`src/rtl/ring_osc_pkg.sv`:
```
// Shared types and constants for the ring-oscillator frequency meter.
package ring_osc_pkg;

  // Measurement sequencer states.
  typedef enum logic [1:0] {
    IDLE    = 2'd0,
    SETTLE  = 2'd1,
    MEASURE = 2'd2,
    REPORT  = 2'd3
  } state_t;

  // Observation bundle so checkers can bind to the FSM without hierarchy.
  typedef struct packed {
    state_t state;
    logic   osc_synced;
  } dbg_t;

  // Defaults: 1 s gate at a 12 MHz board clock, 1024-cycle settle.
  localparam int unsigned DEF_GATE_CYCLES   = 12_000_000;
  localparam int unsigned DEF_SETTLE_CYCLES = 1024;

  // All-ones value of a count_w-bit unsigned counter (count_w <= 32).
  function automatic logic [31:0] count_sat_max(input int unsigned count_w);
    if (count_w >= 32) begin
      return 32'hFFFF_FFFF;
    end
    return (32'd1 << count_w) - 32'd1;
  endfunction

endpackage

```
`src/rtl/sync_edge_detect.sv`:
```
// Multi-stage synchroniser for an asynchronous level plus a rising-edge
// detector. No filtering: the only effect is a fixed latency.
module sync_edge_detect #(
  parameter int unsigned SYNC_STAGES = 2
) (
  input  logic clk,
  input  logic rst_n,
  input  logic d,
  output logic synced,
  output logic rise
);

  logic [SYNC_STAGES-1:0] sync_q;
  logic                   prev_q;

  // Shift the async input through the flop chain and remember the last synced value.
  always_ff @(posedge clk) begin
    if (!rst_n) begin
      sync_q <= '0;
      prev_q <= 1'b0;
    end else begin
      sync_q <= {sync_q[SYNC_STAGES-2:0], d};
      prev_q <= sync_q[SYNC_STAGES-1];
    end
  end

  assign synced = sync_q[SYNC_STAGES-1];
  assign rise   = sync_q[SYNC_STAGES-1] & ~prev_q;

endmodule

```
`src/rtl/ring_osc_freq_meter.sv`:
```
// Ring-oscillator frequency meter: powers the oscillator, lets it settle,
// counts rising edges of its divided output over a fixed clk-timed gate,
// and hands the count to a consumer.
//
// Handshake: meas_valid is raised in REPORT and held, together with a
// stable meas_count/overflow, until a cycle where meas_valid && meas_ready;
// that cycle is the transfer and the FSM returns to IDLE. meas_ready may
// be high before meas_valid, giving a single-cycle valid pulse.
module ring_osc_freq_meter
  import ring_osc_pkg::*;
#(
  parameter int unsigned GATE_CYCLES   = DEF_GATE_CYCLES,
  parameter int unsigned SETTLE_CYCLES = DEF_SETTLE_CYCLES,
  parameter int unsigned COUNT_W       = 24,
  parameter int unsigned GATE_W        = 24,
  parameter int unsigned SYNC_STAGES   = 2
) (
  input  logic               clk,
  input  logic               rst_n,
  input  logic               start,
  input  logic               osc_div_in,
  output logic               osc_enable,
  output logic               busy,
  output logic [COUNT_W-1:0] meas_count,
  output logic               overflow,
  output logic               meas_valid,
  input  logic               meas_ready,
  output dbg_t               dbg
);

  localparam logic [GATE_W-1:0]  GATE_LAST   = GATE_W'(GATE_CYCLES - 1);
  localparam logic [GATE_W-1:0]  SETTLE_LAST = GATE_W'(SETTLE_CYCLES - 1);
  localparam logic [COUNT_W-1:0] SAT_MAX     = COUNT_W'(count_sat_max(COUNT_W));

  state_t             state;
  logic [GATE_W-1:0]  timer;
  logic [COUNT_W-1:0] edge_cnt;
  logic               ovf_acc;
  logic               osc_synced;
  logic               osc_rise;
  logic [COUNT_W-1:0] cnt_next;
  logic               ovf_next;

  sync_edge_detect #(
    .SYNC_STAGES(SYNC_STAGES)
  ) u_sync (
    .clk    (clk),
    .rst_n  (rst_n),
    .d      (osc_div_in),
    .synced (osc_synced),
    .rise   (osc_rise)
  );

  // Saturating edge count including this cycle's edge, so the last gate
  // cycle's edge lands in the captured result.
  always_comb begin
    cnt_next = edge_cnt;
    ovf_next = ovf_acc;
    if (state == MEASURE && osc_rise) begin
      if (edge_cnt == SAT_MAX) begin
        ovf_next = 1'b1;
      end else begin
        cnt_next = edge_cnt + COUNT_W'(1);
      end
    end
  end

  // Sequencer: settle, gate, report; owns the oscillator enable and result registers.
  always_ff @(posedge clk) begin
    if (!rst_n) begin
      state      <= IDLE;
      timer      <= '0;
      edge_cnt   <= '0;
      ovf_acc    <= 1'b0;
      osc_enable <= 1'b0;
      busy       <= 1'b0;
      meas_valid <= 1'b0;
      meas_count <= '0;
      overflow   <= 1'b0;
    end else begin
      case (state)
        IDLE: begin
          if (start) begin
            state      <= SETTLE;
            osc_enable <= 1'b1;
            busy       <= 1'b1;
            timer      <= '0;
            edge_cnt   <= '0;
            ovf_acc    <= 1'b0;
            meas_count <= '0;
            overflow   <= 1'b0;
          end
        end
        SETTLE: begin
          if (timer == SETTLE_LAST) begin
            state <= MEASURE;
            timer <= '0;
          end else begin
            timer <= timer + GATE_W'(1);
          end
        end
        MEASURE: begin
          edge_cnt <= cnt_next;
          ovf_acc  <= ovf_next;
          if (timer == GATE_LAST) begin
            state      <= REPORT;
            timer      <= '0;
            osc_enable <= 1'b0;
            meas_valid <= 1'b1;
            meas_count <= cnt_next;
            overflow   <= ovf_next;
          end else begin
            timer <= timer + GATE_W'(1);
          end
        end
        REPORT: begin
          // start is not looked at here, so it cannot be queued.
          if (meas_ready) begin
            state      <= IDLE;
            busy       <= 1'b0;
            meas_valid <= 1'b0;
          end
        end
        default: begin
          state      <= IDLE;
          osc_enable <= 1'b0;
          busy       <= 1'b0;
          meas_valid <= 1'b0;
        end
      endcase
    end
  end

  assign dbg.state      = state;
  assign dbg.osc_synced = osc_synced;

endmodule

```
`config.mk`:
```
export PLATFORM = asap7
export DESIGN_NAME = ring_osc_freq_meter
export DESIGN_NICKNAME = d
export VERILOG_FILES = /design/src/rtl/ring_osc_pkg.sv /design/src/rtl/sync_edge_detect.sv /design/src/rtl/ring_osc_freq_meter.sv
export SDC_FILE = /design/constraint.sdc
export NUM_CORES = 1
export LEC_CHECK = 0
export BUFFER_PORTS_ARGS = -buffer_cell BUFx4_ASAP7_75t_R
export CAP_MARGIN = 20
export CELL_PAD_IN_SITES_DETAIL_PLACEMENT = 0
export CELL_PAD_IN_SITES_GLOBAL_PLACEMENT = 1
export CORE_MARGIN = 2
export CORE_UTILIZATION = 43
export CORNER = TC
export DETAILED_ROUTE_END_ITERATION = 7
export GPL_TIMING_DRIVEN = 0
export PLACE_DENSITY = 0.78
export SLEW_MARGIN = 25
export SYNTH_ARGS = -nofsm -noshare
export SYNTH_HDL_FRONTEND = slang
export SYNTH_SLANG_ARGS = --single-unit
```
`constraint.sdc`:
```
# times in ps, capacitances in fF
create_clock -name clk -period 340 [get_ports clk]
set_input_delay 34 -clock clk [delete_from_list [all_inputs] [get_ports clk]]
set_output_delay 34 -clock clk [all_outputs]
set_load 3 [all_outputs]
```
* Yosys cells after proc, flatten, opt, wreduce, memory -nomap -nowiden
Index checks and enable logic that the tools add are counted.
** Storage, ports and cells
- Output and inout port bits :: 31
- Word-level logic and storage cells :: 64
- Flip-flop bits (word level) :: 82
** Cells by class
- $add $sub $neg :: 2
- Reduce and logical (&&, ||, !) cells :: 12
- Muxes and demuxes :: 27
- Eq/ne operators :: 10
- Bitwise gates (word level) :: 2
** Operators with widths (number)
- 2-to-1 mux 24 bit :: 6
- case mux 24 bit (2 select lines) :: 2
- case mux 24 bit (3 select lines) :: 1
- adder 24 x 1 -> 24 bit (second input constant) :: 2
- equality test 24 bit (second input constant) :: 2
- equality test 24 x 10 -> 1 bit (second input constant) :: 1
- case mux 1 bit (2 select lines) :: 5
- AND reduction 3 bit :: 3
- 2-to-1 mux 1 bit :: 8
- 2-to-1 mux 2 bit :: 4
- case mux 2 bit (4 select lines) :: 1
- != test 2 bit (second input constant) :: 3
- nonzero test 2 bit :: 3
- equality test 2 bit (second input constant) :: 2
- AND reduction 2 bit :: 2
- AND reduction 4 bit :: 1
- nonzero test 3 bit :: 1
- equality test 2 x 1 -> 1 bit (second input constant) :: 1
- logical NOT 2 bit :: 1
- != test 2 x 1 -> 1 bit (second input constant) :: 1
- bitwise AND 1 bit :: 1
- logical AND 1 bit :: 1
- inverter 1 bit :: 1

* Depth between registers and ports, before layout
Gate-level depths: netlist of run 1.
- Depth after elaboration :: 6
- Mapped depth :: 8
- Gate-level depth less buffers :: 6

* Cells and area by module
From an unflattened synthesis of run 1, not the netlist that was laid out.
** Second synthesis, totals
- Cells, all modules :: 462
- Area, all modules :: 60.317 µm²
** Modules (own cells, without submodules)
- ring_osc_freq_meter :: cells each 453, instances 1, area an instance 58.845 µm²
- sync_edge_detect :: cells each 9, instances 1, area an instance 1.473 µm²

* Least setup slack after synthesis of run 1
Ideal clock, no wire load.
- Path type :: register to register
- From :: register timer[1]
- To :: register meas_count[12]
- Cell stages (with the launch flop) :: 8
- Arrival time :: 326.5 ps
- Setup slack :: -6.8 ps
- Clock period less this slack :: 346.8 ps
- Setup time :: 20.3 ps
- Path through :: DFFHQNx1 -> OR4x1 -> OR5x1 -> OR5x1 -> AOI21x1 -> AND2x2 -> BUFx3 -> AO22x1
** On the way
- Longest elaborated chain between the ends :: 3
** RTL lines
- start: declaration :: line ring_osc_freq_meter.sv:36 : logic [GATE_W-1:0] timer;
- start signal: assignment :: line ring_osc_freq_meter.sv:99 : timer <= timer + GATE_W'(1);
- start signal: assignment :: line ring_osc_freq_meter.sv:113 : timer <= timer + GATE_W'(1);
- equality test 24 bit :: line ring_osc_freq_meter.sv:105 : if (timer == GATE_LAST) begin
- != test 2 x 1 -> 1 bit (no line)
- AND reduction 3 bit (no line)
- end signal: assignment :: line ring_osc_freq_meter.sv:110 : meas_count <= cnt_next;
- end: declaration :: line ring_osc_freq_meter.sv:24 : output logic [COUNT_W-1:0] meas_count,
No other way between the ends.
A chain may end at the register's enable or synchronous reset.

* Final worst setup path of run 1
- From :: register timer[6]
- To :: register meas_count[15]
The elaborated chain is that of the path after synthesis.

==> flow_summary.ini, run 1 <==
[run_status]
outcome = complete, but fails checks
violations = negative setup slack

[floorplanning]
start_util_pct = 44.8
placementRows = 42
io_pins = 36
die_area_um2 = 248
core_area_um2 = 132
fp.dieW_um = 15.7
die_h_um = 15.7

[clock_tree]
cts_max_level = 3
cts_tree = done
cts.path.max_buffers = 2
clock_sinks = 82
numCtsBuffers = 9
path_clk_slew_ps = 25
clk_latency_ps = 65
root_buffer = BUFx4

[sta]
holdWs_ps = 9.54
fin_crit_sh_pct = 102
worst_slew_pin_slew_ps = 92.1
worst_slack_ps = -5.17
slew_headroom_pct = 71.2
clock_skew_ps = 3.95
max_freq_ghz = 2.90
period_needed_ps = 345
hold_violations = 0
finalSetupTns_ps = -79.2
rsz0062_at_grt = true
setup_viol = 26
finalMaxSlewViolations = 0

[logic_synthesis]
async_flop_share_pct = 0
synth_ff_type = DFFHQNx1
synth_warnings = 1
synth.avg_cell_area_um2 = 0.132
syn-num-nets = 454
syn_inst = 449
synth.distinct_cells = 32
netlist_area_um2 = 59.2
synth_seq_cells = 82
synth-seq-area-share_pct = 40.4

[layout]
drive_above_1_share_pct = 40.4
layout_common_cells = 82 x DFFHQNx1, 46 x INVx1, 44 x BUFx4
final_area_um2 = 69.8
num_antenna_cells = 0
fillCellCount = 706
area_delta_synth_final_pct = 17.8
final_common_cell = DFFHQNx1
utilization_pct = 52.7
final_nets = 526

[routing]
dr_total_vias = 4436
wl_per_cell_um = 2.09
via_per_inst = 7.28
dr.pass1.iters = 4
route.m3.wl_um = 572
ant_nets = 0
initialDrtViolationCount = 137
wl_mm = 1.27
wl_m2_um = 554
route.m4.wl_um = 116
route.detailed.drc = 0

[worst_setup_path]
required_ps = 402
start_kind = flip-flop
worst-setup-path-type = reg2reg
path_max_fanout = 5
end_kind = flip-flop
cp.arrival_ps = 407

[placement]
hpwl_um = 914
place_area_um2 = 65.3
place_congestion = 0.579
port_buffers = 35
dp_slack_ps = -36.4

[grt]
grtUsageTotal_pct = 6.20
grt-ovfl-total = 0
grt_pass1_wl_mm = 1.98
grt_pass1_vias = 3936
grt_start_max_net_pins = 13

[flow_run]
drv_cap = 0

[power]
p_per_area_nw_per_um2 = 10100
power.leakage_uw = 0.0701
irDropWorstVdd_mv = 2.90

[min_path]
hold_class = in2reg
-- final timing paths --
kind | startpoint | end | slack (ps) | cells past startpoint
max reg2reg | timer[6] | meas_count[15] | -5 | 7
min reg2reg | u_sync.sync_q[0] | u_sync.sync_q[1] | 49 | 1
min | osc_div_in | u_sync.sync_q[0] | 10 | 3
max | timer[6] | meas_count[15] | -5 | 7
-- kinds of logic (layout without fill, tap and decap cells) --
logic type	Yosys count	after routing	share of synthesized area (%)
compound gates	96	96	19.0
xor+xnor	20	20	5.41
buf+inv	65	140	5.88
flops	82	82	40.4
simple gates	186	187	29.4
-- cell usage after synthesis, types with 5 or more instances --
| master | instances | area [um2] |
|---|---|---|
| NOR2x1 | 22 | 1.92 |
| XNOR2x2 | 6 | 0.962 |
| XOR2x2 | 14 | 2.25 |
| OR5x1 | 9 | 1.05 |
| AOI21x1 | 7 | 0.816 |
| AND3x1 | 24 | 2.10 |
| OAI21x1 | 7 | 0.816 |
| INVx1 | 47 | 2.06 |
| AO32x1 | 13 | 1.52 |
| OR3x1 | 24 | 2.10 |
| AND2x2 | 22 | 1.92 |
| DFFHQNx1 | 82 | 23.9 |
| AO21x1 | 12 | 1.05 |
| OA21x2 | 29 | 2.96 |
| BUFx2 | 14 | 1.02 |
| AND4x1 | 5 | 0.510 |
| NAND2x1 | 28 | 2.45 |
| AO22x2 | 10 | 1.46 |
| OR2x2 | 20 | 1.75 |
| OA211x2 | 6 | 0.700 |
| OR4x1 | 26 | 2.65 |
| AOI211x1 | 5 | 0.875 |
-- area by class of cell --
| cell class | instances | area [um2] | area share [%] |
|---|---|---|---|
| multi-input cells | 303 | 32.2 | 46.2 |
| flip-flops and latches | 82 | 23.9 | 34.3 |
| repair buffers | 60 | 5.85 | 8.38 |
| well taps | 84 | 2.45 | 3.51 |
| inverters | 47 | 2.07 | 2.97 |
| plain buffers | 18 | 1.60 | 2.30 |
| clock buffers | 14 | 1.59 | 2.28 |
| clock inverters | 1 | 0.0729 | 0.104 |
-- layer usage --
layer	GRT usage (%)	share of wire, %	vias to the layer above
M1	-	-	1722
M2	14.8	44	2451
M3	11.4	45	230
M4	2.18	9.1	33
M5	1.94	2.3	0
M6	0	0	0
M7	0	0	-
-- registers in the layout (all words and copies together), names as in the netlist --
signal / count
u_sync.sync_q: 2
u_sync.prev_q: 1
overflow: 1
ovf_acc: 1
osc_enable: 1
busy: 1
meas_valid: 1
timer: 24
meas_count: 24
edge_cnt: 24
state: 2
-- through the flow --
step                instances  power [uW]
detailed placement        568         506
CTS                       599         706
finish                    609         707
global placement          568         506
floorplan                 449         466
global route              609         729
-- repair_timing --
action,4_1_cts,5_1_grt
setup buffers,13,8
setup endpoints to repair,40,59
cloned,2,1
hold buffers,1,1
resized for setup,13,6
hold endpoints to repair,1,1
pin swaps,7,5
-- where the power goes --
group | switching [uW] | internal, uW
Clock | 96.8 | 84.5
Sequential | 5.46 | 301
Combinational | 129 | 90.2
Total | 231 | 475
-- critical path, stage by stage (launching register included) --
cell	delay, ps
DFFHQNx1	61
OR4x1	54
OR5x1	55
OR5x1	62
AO21x2	36
AND2x4	25
BUFx6f	21
AO22x2	25
Note: power is estimated with default switching activity, not from simulation.
==> run 2: changes to the inputs <==
- CORE_UTILIZATION: 43 -> 45
- CTS_BUF_LIST: not set -> BUFx8_ASAP7_75t_R
- PLACE_DENSITY: 0.78 -> 0.81
==> flow_summary.ini, run 2 (synthesized netlist as in run 1, its figures left out) <==
[run_status]
outcome = finished, final reports clean

[layout]
area_delta_synth_final_pct = 17.1
final_area_um2 = 69.3
drive_above_1_share_pct = 38.7
final_nets = 520
layout_common_cells = 81 x DFFHQNx1, 48 x INVx1, 35 x BUFx4
utilization_pct = 55.0
num_antenna_cells = 0
reg.largest.list = edge_cnt x24, meas_count x24, timer x24
final_common_cell = DFFHQNx1

[routing]
route.m4.wl_um = 113
route.m3.wl_um = 554
via_per_inst = 7.12
route.detailed.drc = 0
wl_per_cell_um = 2.06
dr_total_vias = 4284
dr.pass1.iters = 4
wl_m2_um = 544
initialDrtViolationCount = 75
wl_mm = 1.24
ant_nets = 0

[floorplanning]
io_pins = 36
placementRows = 41
core_area_um2 = 126
die_area_um2 = 239
start_util_pct = 47.0
fp.dieW_um = 15.5
die_h_um = 15.5

[clock_tree]
cts.path.max_buffers = 2
root_buffer = BUFx8
cts_tree = done
clock_sinks = 82
clk_latency_ps = 55
path_clk_slew_ps = 17
numCtsBuffers = 9
cts_max_level = 3
ctsHoldBuffers = 0

[placement]
port_buffers = 35
place_congestion = 0.581
hpwl_um = 899
place_area_um2 = 65.2

[sta]
rsz0062_at_grt = true
clock_skew_ps = 3.70
fin_crit_sh_pct = 99.3
hold_violations = 0
holdWs_ps = 4.71
slew_headroom_pct = 71.7
period_needed_ps = 338
max_freq_ghz = 2.96
worst_slew_pin_slew_ps = 90.5
finalSetupTns_ps = 0
finalMaxSlewViolations = 0
setup_viol = 0

[worst_setup_path]
path_max_fanout = 10
setup.worst_path.start = timer[2]
required_ps = 390
r2r_end = meas_count[20]
reg2reg_from = timer[2]
ff2ff_path_depth = 7
crit_path_end = meas_count[20]
max_stage_delay_ps = 62
path_cells = OR4x1 -> OR5x1 -> OR5x1 -> AO21x2 -> AND2x4 -> BUFx12f -> AO22x2
cp.arrival_ps = 387
r2r_slack_ps = 2
crit_slowest_cell = DFFHQNx1
start_kind = flip-flop
worst-setup-path-type = reg2reg
critPathMostFrequentCell = OR5x1
end_kind = flip-flop

[power]
power.leakage_uw = 0.0696
p_per_area_nw_per_um2 = 10300
irDropWorstVdd_mv = 2.80
p_total_uw = 717

[min_path]
hold_class = in2reg
hold_depth = 2

[grt]
grt_start_max_net_pins = 14
grt_pass1_wl_mm = 1.99
grtUsageTotal_pct = 6.32
grt_pass1_vias = 3978
grt-ovfl-total = 0

[flow_run]
drv_cap = 0
## run 2: changes by cell type in the layout (fill, tap and decap cells not counted), sizes merged
cell and change:
INV +6, AND2 -1, BUF -10
## run 2: critical path: cells and delay by family (launching register included)
| family | cells | cell delay [ps] |
|---|---|---|
| AND/OR/NAND/NOR | 4 | 182 |
| buffers and inverters | 1 | 22 |
| AO/OA/AOI/OAI | 2 | 62 |
| flip-flops | 1 | 62 |
## run 2: repair_timing
action / in CTS / in global routing
resized for setup: 2 / 7
pin swaps: 5 / 5
setup buffers: 9 / 11
gates cloned: 0 / 0
endpoints found under the setup margin: 38 / 39
## run 2: area by class of cell
cell class / count / area (um2)
plain buffers: 18 / 1.72
clock buffers: 9 / 1.57
clock inverters: 7 / 0.437
fillers: 719 / 56.8
inverters: 47 / 2.06
multi-input cells: 302 / 31.9
flip-flops and latches: 82 / 23.9
well taps: 82 / 2.39
repair buffers: 55 / 5.32
## run 2: report_power, final
group / internal, uW / total [uW] / switching [uW]
sequential: 303 / 309 / 5.55
clock: 96.1 / 200 / 104
combinational: 83.2 / 209 / 125
## run 2: worst min-delay path by stage
stage | start | endpoint | slack, ps
2_1_floorplan | osc_div_in | u_sync.sync_q[0] | 40
6_report | osc_div_in | u_sync.sync_q[0] | 5
5_1_grt | osc_div_in | u_sync.sync_q[0] | 2
4_1_cts | osc_div_in | u_sync.sync_q[0] | 3
3_5_place_dp | u_sync.sync_q[0] | u_sync.sync_q[1] | 50
3_3_place_gp | u_sync.sync_q[0] | u_sync.sync_q[1] | 50
## run 2: per-layer routing
layer | vias up | global-route usage (%) | part of all wire, %
M7 | - | 0 | 0
M6 | 0 | 0 | 0
M5 | 0 | 2.01 | 2.3
M4 | 27 | 2.44 | 9.1
M3 | 193 | 11.3 | 45
M2 | 2354 | 15.3 | 44
M1 | 1710 | - | -
## run 2: metrics by stage
stage | worst slack (ps) | instances
after floorplan | -3.20 | 449
after CTS | 0.576 | 591
after global placement | -36.3 | 566
after global routing | -4.27 | 602
after detailed placement | -37.9 | 566
final | 2.45 | 602
==> run 3: changes to the inputs <==
- CELL_PAD_IN_SITES_DETAIL_PLACEMENT: 0 -> not set
- CELL_PAD_IN_SITES_GLOBAL_PLACEMENT: 1 -> not set
- CORE_UTILIZATION: 45 -> 55
- PLACE_DENSITY: 0.81 -> 0.8
==> flow_summary.ini, run 3 (synthesized netlist as in run 1, its figures left out) <==
[floorplanning]
die_area_um2 = 207
placementRows = 37
start_util_pct = 57.5
io_pins = 36
fp.dieW_um = 14.4
core_area_um2 = 103
die_h_um = 14.4

[sta]
rsz0062_at_grt = true
setup_viol = 3
max_freq_ghz = 2.94
slew_headroom_pct = 70.0
worst_slew_pin_slew_ps = 96.1
finalMaxSlewViolations = 0
worst_slack_ps = -0.581
period_needed_ps = 341
fin_crit_sh_pct = 100
clock_skew_ps = 3.35
hold_violations = 0

[worst_setup_path]
cp.arrival_ps = 389
path_cells = OR4x1 -> OR5x1 -> OR5x1 -> AO21x2 -> AND2x4 -> BUFx6f -> AO32x1
path_max_fanout = 6
crit_slowest_cell = OR5x1
start_kind = flip-flop
end_kind = flip-flop
ff2ff_path_depth = 7
reg2reg_from = timer[4]
required_ps = 389
r2r_slack_ps = -0.6
critPathMostFrequentCell = OR5x1
worst-setup-path-type = reg2reg
max_stage_delay_ps = 62
r2r_end = meas_count[13]

[routing]
initialDrtViolationCount = 135
dr_total_vias = 4380
wl_mm = 1.23
via_per_inst = 7.29
dr.pass1.iters = 4
route.detailed.drc = 0
ant_nets = 0
wl_per_cell_um = 2.05

[power]
p_seq_share_pct = 42.3
p_sw_share_pct = 31.7
power.leakage_uw = 0.0713
power_frac_comb_pct = 29.9
p_int_uw = 497
clkPwrFrac_pct = 27.8
p_per_area_nw_per_um2 = 10400
irDropWorstVdd_mv = 4.72
switchingPower_uw = 231

[placement]
dp.cells = 558
dp_slack_ps = -33.8
place_congestion = 0.583
hpwl_um = 875
port_buffers = 35

[clock_tree]
path_clk_slew_ps = 17
cts.path.max_buffers = 2
numCtsBuffers = 9
clk_latency_ps = 54
clock_sinks = 82
ctsHoldBuffers = 0
cts_max_level = 3
cts_tree = done
root_buffer = BUFx8

[layout]
area_delta_synth_final_pct = 18.2
final_nets = 527
layout_common_cells = 81 x DFFHQNx1, 51 x INVx1, 35 x BUFx4
reg.largest.list = edge_cnt x24, meas_count x24, timer x24
fillCellCount = 523
drive_above_1_share_pct = 39.5
final_common_cell = DFFHQNx1
num_antenna_cells = 0
stdcell_count = 601

[run_status]
outcome = complete, but fails checks
violations = negative setup slack

[grt]
grt_pass1_wl_mm = 1.95
grt_pass1_vias = 3889
grtUsageTotal_pct = 7.09
grt-ovfl-total = 0
grt_start_max_net_pins = 13

[min_path]
hold_depth = 2
min_to = u_sync.sync_q[0]
hold_class = in2reg
min_from = osc_div_in

[flow_run]
drv_cap = 0
[run 3: cell count changes in the layout (fill, tap and decap cells not counted), moves of 3 or more]
cell / change
BUFx6f: +4
BUFx3: +3
INVx1: +3
INVx2: -3
[run 3: layout make-up]
| class | instances | area [um2] | share of cell area, % |
|---|---|---|---|
| flip-flops and latches | 82 | 23.9 | 34.2 |
| repair buffers | 62 | 6.17 | 8.81 |
| clock buffers | 10 | 1.75 | 2.50 |
| clock inverters | 6 | 0.321 | 0.458 |
| inverters | 47 | 2.06 | 2.94 |
| well taps | 74 | 2.16 | 3.08 |
| multi-input cells | 302 | 32.1 | 45.8 |
| plain buffers | 18 | 1.57 | 2.25 |
[run 3: stage by stage]
step / hold WS (ps) / util [%] / TNS [ps] / instance area, um2 / total power [uW]
3_3_place_gp: 48.8 / 63.1 / -846 / 65.0 / 503
2_1_floorplan: 40.0 / - / -32.0 / 59.3 / 466
4_1_cts: 5.76 / 66.6 / 0 / 68.7 / 723
3_5_place_dp: 49.1 / 63.1 / -837 / 65.0 / 505
5_1_grt: 3.64 / 67.9 / -41.9 / 70.0 / 747
6_report: 5.83 / 67.9 / -0.675 / 70.0 / 728
[run 3: worst max-delay path: cells and delay by family, from the launching register on]
| kind | cells | cell delay (ps) |
|---|---|---|
| buf+inv | 1 | 21 |
| simple gates | 4 | 194 |
| flops | 1 | 56 |
| compound gates | 2 | 63 |
[run 3: power groups by stage]
stage               sequential [uW]  clock (uW)  combinational, uW
CTS                             309         203                211
global placement                319           0                184
global route                    308         212                227
finish                          308         203                217
floorplan                       319           0                147
detailed placement              319           0                185
[run 3: how the worst max path moves through the flow]
stage / start / endpoint / slack (ps) / cells after the start
after floorplan: timer[4] / meas_count[14] / -3 / 7
after global placement: timer[4] / meas_count[15] / -34 / 7
after detailed placement: timer[4] / meas_count[15] / -34 / 7
after CTS: timer[3] / timer[19] / 0.3 / 7
after global routing: timer[4] / timer[18] / -4 / 7
final: timer[4] / meas_count[13] / -0.6 / 7
[run 3: timing repair]
action	4_1_cts	5_1_grt
setup buffers	15	11
setup endpoints to repair	37	56
resized for setup	5	10
cloned	0	1
pin swaps	6	8
[run 3: metal layers]
| layer | wire length [um] | GRT usage [%] | vias up |
|---|---|---|---|
| M6 | 0 | 0 | 0 |
| M3 | 598 | 13.7 | 272 |
| M4 | 136 | 2.59 | 30 |
| M7 | 0 | 0 | - |
| M1 | - | - | 1724 |
| M2 | 477 | 16.6 | 2354 |
| M5 | 21 | 1.69 | 0 |
